[src/rtl/tinycore_pkg.sv]
// Shared constants and helpers for the tinycore memory/response block:
// register map, STATUS bit positions and the address decoder.
package tinycore_pkg;

   localparam logic [7:0] RAM_TOP     = 8'hEF;
   localparam logic [7:0] ADDR_STATUS = 8'hF0;
   localparam logic [7:0] ADDR_TXDATA = 8'hF1;
   localparam logic [7:0] ADDR_TCOUNT = 8'hF2;
   localparam logic [7:0] ADDR_TCMP   = 8'hF3;
   localparam int         RAM_BYTES   = 240;

   localparam int ST_FULL   = 0;
   localparam int ST_EMPTY  = 1;
   localparam int ST_TFLAG  = 2;
   localparam int ST_CNT_LO = 3;
   localparam int ST_CNT_HI = 5;
   localparam int ST_OVF    = 7;

   typedef enum logic [2:0] {
      REG_RAM,
      REG_STATUS,
      REG_TXDATA,
      REG_TCOUNT,
      REG_TCMP,
      REG_RSVD
   } region_t;

   function automatic region_t decode(input logic [7:0] a);
      region_t r;
      r = REG_RSVD;
      if (a <= RAM_TOP) begin
         r = REG_RAM;
      end else begin
         case (a)
            ADDR_STATUS: r = REG_STATUS;
            ADDR_TXDATA: r = REG_TXDATA;
            ADDR_TCOUNT: r = REG_TCOUNT;
            ADDR_TCMP:   r = REG_TCMP;
            default:     r = REG_RSVD;
         endcase
      end
      return r;
   endfunction

   function automatic logic [7:0] status_pack(
      input logic       full,
      input logic       empty,
      input logic       tflag,
      input logic [2:0] cnt,
      input logic       ovf
   );
      logic [7:0] s;
      s = '0;
      s[ST_FULL]             = full;
      s[ST_EMPTY]            = empty;
      s[ST_TFLAG]            = tflag;
      s[ST_CNT_HI:ST_CNT_LO] = cnt;
      s[ST_OVF]              = ovf;
      return s;
   endfunction

endpackage

[src/rtl/tinycore_fifo.sv]
// Small synchronous FIFO: registered count, no fall-through, head data
// forced to zero while empty so the output is clean straight out of reset.
module tinycore_fifo
   import tinycore_pkg::*;
#(
   parameter int DATA_SZ = 8,
   parameter int DEPTH   = 4,
   parameter int CNT_W   = $clog2(DEPTH + 1)
) (
   input  logic               clk,
   input  logic               rst,
   input  logic               push,
   input  logic               pop,
   input  logic [DATA_SZ-1:0] push_data,
   output logic [DATA_SZ-1:0] head,
   output logic               full,
   output logic               empty,
   output logic [CNT_W-1:0]   count
);

   localparam int                PTR_W    = (DEPTH > 1) ? $clog2(DEPTH) : 1;
   localparam logic [PTR_W-1:0]  PTR_LAST = PTR_W'(DEPTH - 1);

   logic [DATA_SZ-1:0] mem [DEPTH];
   logic [PTR_W-1:0]   wr_ptr_reg;
   logic [PTR_W-1:0]   rd_ptr_reg;
   logic [CNT_W-1:0]   count_reg;
   logic               do_push;
   logic               do_pop;

   assign empty = (count_reg == '0);
   assign full  = (count_reg == CNT_W'(DEPTH));
   assign count = count_reg;
   assign head  = empty ? '0 : mem[rd_ptr_reg];

   // A push into a full FIFO is still accepted when the head leaves in the same cycle.
   assign do_pop  = pop && !empty;
   assign do_push = push && (!full || do_pop);

   always_ff @(posedge clk) begin
      if (do_push) begin
         mem[wr_ptr_reg] <= push_data;
      end
   end

   always_ff @(posedge clk) begin
      if (rst) begin
         wr_ptr_reg <= '0;
         rd_ptr_reg <= '0;
         count_reg  <= '0;
      end else begin
         if (do_push) begin
            wr_ptr_reg <= (wr_ptr_reg == PTR_LAST) ? '0 : wr_ptr_reg + PTR_W'(1);
         end
         if (do_pop) begin
            rd_ptr_reg <= (rd_ptr_reg == PTR_LAST) ? '0 : rd_ptr_reg + PTR_W'(1);
         end
         case ({do_push, do_pop})
            2'b10:   count_reg <= count_reg + CNT_W'(1);
            2'b01:   count_reg <= count_reg - CNT_W'(1);
            default: count_reg <= count_reg;
         endcase
      end
   end

endmodule

[src/rtl/tinycore_mem_resp.sv]
// Core-side memory responder: 240-byte RAM, STATUS/TXDATA/TCOUNT/TCMP
// registers, an output byte FIFO and a compare-match interval timer.
module tinycore_mem_resp
   import tinycore_pkg::*;
#(
   parameter int ADDR_SZ    = 8,
   parameter int DATA_SZ    = 8,
   parameter int FIFO_DEPTH = 4
) (
   input  logic               clk,
   input  logic               rst,
   input  logic [ADDR_SZ-1:0] addr,
   input  logic [DATA_SZ-1:0] data_i,
   input  logic               we,
   output logic [DATA_SZ-1:0] data_o,
   output logic [DATA_SZ-1:0] out_data,
   output logic               out_valid,
   input  logic               out_ready
);

   localparam int CNT_W = $clog2(FIFO_DEPTH + 1);

   logic [7:0]         addr_lo;
   logic               in_page;
   region_t            region;
   logic [7:0]         ram_idx;

   logic               wr_ram;
   logic               wr_status;
   logic               wr_tx;
   logic               wr_tcount;
   logic               wr_tcmp;

   logic               fifo_push;
   logic               fifo_full;
   logic               fifo_empty;
   logic [CNT_W-1:0]   fifo_count;
   logic               pop_now;
   logic [7:0]         status_now;

   logic [DATA_SZ-1:0] ram [RAM_BYTES];
   logic [DATA_SZ-1:0] ram_rd_reg;
   logic               sel_ram_reg;
   logic [DATA_SZ-1:0] reg_rd_reg;
   logic [DATA_SZ-1:0] reg_rd_next;

   logic [DATA_SZ-1:0] tcount_reg;
   logic [DATA_SZ-1:0] tcount_next;
   logic [DATA_SZ-1:0] tcmp_reg;
   logic               timer_flag_reg;
   logic               timer_flag_next;
   logic               timer_wrap;
   logic               overflow_reg;
   logic               overflow_next;
   logic               overflow_set;

   assign addr_lo = addr[7:0];

   // Anything above the 8-bit page aliases to reserved space.
   generate
      if (ADDR_SZ > 8) begin : g_hi_addr
         assign in_page = (addr[ADDR_SZ-1:8] == '0);
      end else begin : g_no_hi_addr
         assign in_page = 1'b1;
      end
   endgenerate

   always_comb begin
      region = REG_RSVD;
      if (in_page) begin
         region = decode(addr_lo);
      end
   end

   assign ram_idx   = (region == REG_RAM) ? addr_lo : 8'd0;
   assign wr_ram    = we && (region == REG_RAM);
   assign wr_status = we && (region == REG_STATUS);
   assign wr_tx     = we && (region == REG_TXDATA);
   assign wr_tcount = we && (region == REG_TCOUNT);
   assign wr_tcmp   = we && (region == REG_TCMP);

   assign fifo_push = wr_tx && !rst;
   assign pop_now   = out_ready && !fifo_empty;
   assign out_valid = !fifo_empty;

   tinycore_fifo #(
      .DATA_SZ (DATA_SZ),
      .DEPTH   (FIFO_DEPTH),
      .CNT_W   (CNT_W)
   ) u_fifo (
      .clk       (clk),
      .rst       (rst),
      .push      (fifo_push),
      .pop       (out_ready),
      .push_data (data_i),
      .head      (out_data),
      .full      (fifo_full),
      .empty     (fifo_empty),
      .count     (fifo_count)
   );

   assign status_now = status_pack(fifo_full, fifo_empty, timer_flag_reg,
                                   3'(fifo_count), overflow_reg);

   // RAM has no reset; registered read returns the pre-write byte on a collision.
   always_ff @(posedge clk) begin
      if (wr_ram) begin
         ram[ram_idx] <= data_i;
      end
      ram_rd_reg <= ram[ram_idx];
   end

   always_comb begin
      reg_rd_next = '0;
      case (region)
         REG_STATUS: reg_rd_next = DATA_SZ'(status_now);
         REG_TCOUNT: reg_rd_next = tcount_reg;
         REG_TCMP:   reg_rd_next = tcmp_reg;
         default:    reg_rd_next = '0;
      endcase
   end

   // A TCOUNT write overrides the whole wrap event, flag included.
   assign timer_wrap = (tcmp_reg != '0) && (tcount_reg == tcmp_reg) && !wr_tcount;

   always_comb begin
      tcount_next = tcount_reg + DATA_SZ'(1);
      if (wr_tcount) begin
         tcount_next = data_i;
      end else if ((tcmp_reg == '0) || timer_wrap) begin
         tcount_next = '0;
      end
   end

   // Sticky flags: a set event in the same cycle beats a software clear.
   assign timer_flag_next = timer_wrap ||
                            (timer_flag_reg && !(wr_status && data_i[ST_TFLAG]));
   assign overflow_set    = wr_tx && fifo_full && !pop_now;
   assign overflow_next   = overflow_set ||
                            (overflow_reg && !(wr_status && data_i[ST_OVF]));

   always_ff @(posedge clk) begin
      if (rst) begin
         sel_ram_reg    <= 1'b0;
         reg_rd_reg     <= '0;
         tcount_reg     <= '0;
         tcmp_reg       <= '0;
         timer_flag_reg <= 1'b0;
         overflow_reg   <= 1'b0;
      end else begin
         sel_ram_reg    <= (region == REG_RAM);
         reg_rd_reg     <= reg_rd_next;
         tcount_reg     <= tcount_next;
         timer_flag_reg <= timer_flag_next;
         overflow_reg   <= overflow_next;
         if (wr_tcmp) begin
            tcmp_reg <= data_i;
         end
      end
   end

   assign data_o = sel_ram_reg ? ram_rd_reg : reg_rd_reg;

endmodule

[config.mk]
export PLATFORM = asap7
export DESIGN_NAME = tinycore_mem_resp
export DESIGN_NICKNAME = d
export VERILOG_FILES = /design/src/rtl/tinycore_pkg.sv /design/src/rtl/tinycore_fifo.sv /design/src/rtl/tinycore_mem_resp.sv
export SDC_FILE = /design/constraint.sdc
export NUM_CORES = 2
export LEC_CHECK = 0
export CORE_UTILIZATION = 45
export CORNER = TC
export DETAILED_ROUTE_END_ITERATION = 8
export DONT_BUFFER_PORTS = 1
export RECOVER_POWER = 100
export SETUP_SLACK_MARGIN = 40.0
export SYNTH_ARGS = -nofsm -noshare
export SYNTH_HDL_FRONTEND = slang
export SYNTH_SLANG_ARGS = --single-unit
[constraint.sdc]
# times in ps, capacitances in fF
create_clock -name clk -period 746 [get_ports clk]
set_clock_uncertainty 20 [all_clocks]
set_input_delay 111.9 -clock clk [delete_from_list [all_inputs] [get_ports clk]]
set_output_delay 111.9 -clock clk [all_outputs]
set_load 5 [all_outputs]
==> summary.md <==
| Metric | Value |
|---|---|
| Mapped Cells | `10600` |
| DPL Wire Length | `21.0 mm` |
| Unrepaired setup endpoints after global routing | `true` |
| GP Congestion | `~0.58` |
| Synthesis-stage register bit count | `1996` |
| Routed wire length | `35.9 mm` |
| Outcome | `finished, violations left` |
| Die X-Extent | `57.2 µm` |
| Root Buffer | `BUFx16f` |
| Failing checks | `slew limit, setup timing` |
| Max incr delay on CP | `108 ps` |
| I/O Pins | `37` |
| Via count | `approximately 96000` |
| Starting DRT DRC Count | `between 2000 and 2500` |
| Asr flop ratio synth | `0%` |
| Max-cap violations | `0` |
| Detailed-route DRC error count | `0` |
| Share of cells above drive strength 1 | `approximately a quarter` |
| Part of the Yosys area used for sequential elements | `between 40% and 50%` |
| Pwr Density | `around 5400 mW/mm²` |
| DRT antenna net count | `0` |
| CTS sink count | `about 2000` |
| FMAX | `1.31 GHz` |
| Initial core utilization | `between 40% and 50%` |
| Critical path fanouts, max | `between 100 and 150` |
| Slew Viols, Final | `around 350` |
| Final setup TNS | `-84.0 ps` |
| Final hold vios | `0` |
| Crit. End Element | `flop` |
| Worst-Skew Late Latency | `about 130 ps` |
| Vias per std cell | `between 9 and 10` |
| Max FFs per register | `around 1900` |
| Pleak | `about 1300 nW` |
| Syn Nets | `between 10000 and 15000` |
| Worst Setup Start Kind | `input pin` |
| Rows | `204` |
| Yosys warnings | `1` |
| Routed WL per cell | `approximately 3.4 µm` |
| Worst-path clk slew | `16 ps` |
| Largest net degree at the start of global routing | `approximately 240` |
| Largest registers | `ram x1920, u_fifo.mem x32` |
| Worst Tran Pin Value | `772 ps` |
| Critical Path RT | `836 ps` |
| Tot GR Track Use | `12.5%` |
| Die H | `about 57 µm` |
| Pre-Repair DR Iteration Count | `5` |
| Hold Crit Depth | `1` |
| Overall die area | `about 0.0033 mm²` |
| Setup CP Type | `input pin to flop` |
| Final core occ | `between 40% and 50%` |
| Htree depth | `3` |
| Most frequent CP cell | `BUFx24` |
| Syn Std Cell Area | `0.00137 mm²` |
| Worst Hold Class | `input pin to flop` |
| Main synth FF type | `DFFHQNx1` |
| CTS tree | `done` |
| PortBufs | `0` |
| Area growth, synth to finish | `2.52%` |
| Core area | `roughly 0.0030 mm²` |
| Final Cycle Share | `102%` |
| Worst-case reg-to-reg path depth | `8` |
| Cts bufs inserted | `between 100 and 150` |
| Dpl ws | `3.32 ps` |
| Final min period | `about 760 ps` |
| Largest Register | `ram` |
| Global-route wire length before repair | `51.1 mm` |
| Worst VDD drop | `~2700 µV` |
| Crit-path slowest cell | `OR3x2` |
| CP cell instances | `BUFx24 > BUFx24 > BUFx2 > BUFx2 > BUFx24 > OR3x2 > BUFx6f > OA211x2 > OR3x1 > OAI21x1 > OA21x2 > OR5x1` |
| Rel. slew slack | `-141%` |
| Max clock buf depth | `4` |
| Total global routing overflow | `0` |
| # diodes | `0` |
| Syn_area_per_cell | `0.129 µm²` |
| Pwr Total | `approximately 7.6 mW` |
| Critical path data arrival time | `roughly 850 ps` |
| Final setup margin | `-16.7 ps` |
| Number of distinct library cells after synthesis | `45` |
| Final #Nets | `slightly below 10000` |
| Final setup violation count | `8` |
| Vias in the first global route | `81000` |
==> placed cells by master, fill, tap and decap left out, types with 17 or more instances in the layout <==
master | Yosys | final
OA21x2 | 1588 | 1588
BUFx6f | 10 | 48
OR5x1 | 17 | 17
OR2x2 | 146 | 146
OA22x2 | 17 | 17
AND3x1 | 217 | 217
DFFHQNx1 | 1996 | 1996
AO221x1 | 308 | 308
BUFx4f | 9 | 22
AO21x1 | 1372 | 1372
AOI21x1 | 142 | 142
BUFx24 | 0 | 143
AO32x1 | 247 | 247
AND2x2 | 223 | 232
NOR2x1 | 569 | 571
NAND2x1 | 1449 | 1478
OR3x1 | 119 | 118
AOI22x1 | 28 | 28
BUFx10 | 0 | 28
BUFx2 | 868 | 70
BUFx3 | 129 | 68
AND4x1 | 21 | 22
INVx1 | 635 | 635
OA211x2 | 166 | 166
AO22x1 | 34 | 34
OAI21x1 | 161 | 161
INVx3 | 1 | 20
==> synth_stat cells, types with 2 or more instances <==
library cell / number / area [µm²]
AND2x4: 9 / 1.31
OR3x1: 119 / 10.4
OR5x1: 17 / 1.98
AOI21x1: 142 / 16.6
DFFHQNx1: 1996 / 582
OA221x2: 7 / 1.63
OA22x2: 17 / 2.48
INVx1: 635 / 27.8
XNOR2x2: 12 / 1.92
AOI211x1: 2 / 0.350
NAND2x2: 30 / 4.37
AO221x1: 308 / 44.9
AND2x2: 223 / 19.5
AND3x1: 217 / 19.0
AOI22x1: 28 / 4.08
AND4x1: 21 / 2.14
AO21x1: 1372 / 120
AND5x2: 3 / 0.875
NOR2x1: 569 / 49.8
BUFx12f: 2 / 0.525
OA33x2: 2 / 0.292
OA21x2: 1588 / 162
NOR2x2: 3 / 0.437
XOR2x2: 4 / 0.642
AO22x1: 34 / 4.46
AOI221x1: 8 / 1.63
OR4x1: 4 / 0.408
BUFx6f: 10 / 1.46
BUFx4f: 9 / 1.05
AND5x1: 4 / 0.467
BUFx2: 868 / 63.3
AO222x2: 16 / 2.80
AO32x1: 247 / 28.8
OA211x2: 166 / 19.4
INVx2: 2 / 0.117
NAND2x1: 1449 / 127
OR2x2: 146 / 12.8
BUFx3: 129 / 11.3
OAI22x1: 4 / 0.583
OAI21x1: 161 / 18.8
==> cells by family (layout without fill, tap and decap cells) <==
| group | Yosys count | after routing | synth area share (%) |
|---|---|---|---|
| buffers and inverters | 1657 | 1061 | 7.71 |
| AOI/OAI and AO/OA | 4102 | 4102 | 31.3 |
| and+or+nand+nor | 2817 | 2817 | 18.3 |
| DFF | 1996 | 1996 | 42.5 |
| xor gates and xnor gates | 16 | 16 | 0.187 |
==> through the flow <==
step,cell area [µm²],hold slack (ps),std cells
final,1400,9.26,10600
after global placement,1330,43.9,10400
after global routing,1400,-0.450,10600
after floorplan,1370,42.7,10600
after detailed placement,1330,43.7,10400
after CTS,1400,0.753,10600
==> timing repair <==
| action | in CTS | in global routing |
|---|---|---|
| endpoints found under the hold margin | 175 | 31 |
| gates resized for setup | 0 | 6 |
| hold buffers | 16 | 7 |
| setup buffers | 0 | 5 |
| setup endpoints to repair | 0 | 280 |
==> report_power, final <==
group          switching (mW)  leakage [nW]  internal, mW
Sequential              0.127           433          3.49
Combinational           0.535           803         0.524
Clock                    1.17          98.0          1.79
==> worst paths after layout <==
path	end	startpoint	slack, ps
hold / removal	ram[239][1]	data_i[1]	9
setup reg to reg	ram_rd_reg[4]	ram[210][4]	369
hold reg to reg	ram[163][7]	ram[163][7]	44
setup / recovery	ram_rd_reg[0]	addr[0]	-17
==> layer usage <==
layer  up-vias  wire, µm  share of wire [%]  track usage, %
M1       34800         -                  -               -
M2       54700     14400                 40            31.3
M3        5977     17200                 48            25.2
M4         410      3720                 10            2.83
M5           4       605                1.7            1.45
M6           2         4              0.011               0
M7           -         2             0.0056               0
==> final cells by class <==
cell class | count | area [µm²]
fill | 14400 | 1630
multi-input combinational | 6935 | 680
sequential | 1996 | 582
clock buffer | 176 | 59.7
timing repair buffer | 219 | 34.2
inverter | 638 | 28.1
tap | 614 | 17.9
clock inverter | 28 | 2.62
==> worst max-delay path, delay by kind of cell <==
kind            cells  cell delay [ps]
buf+inv             6              261
compound gates      3               91
simple gates        3              173
No activity file was read; power rests on OpenSTA's default activity.
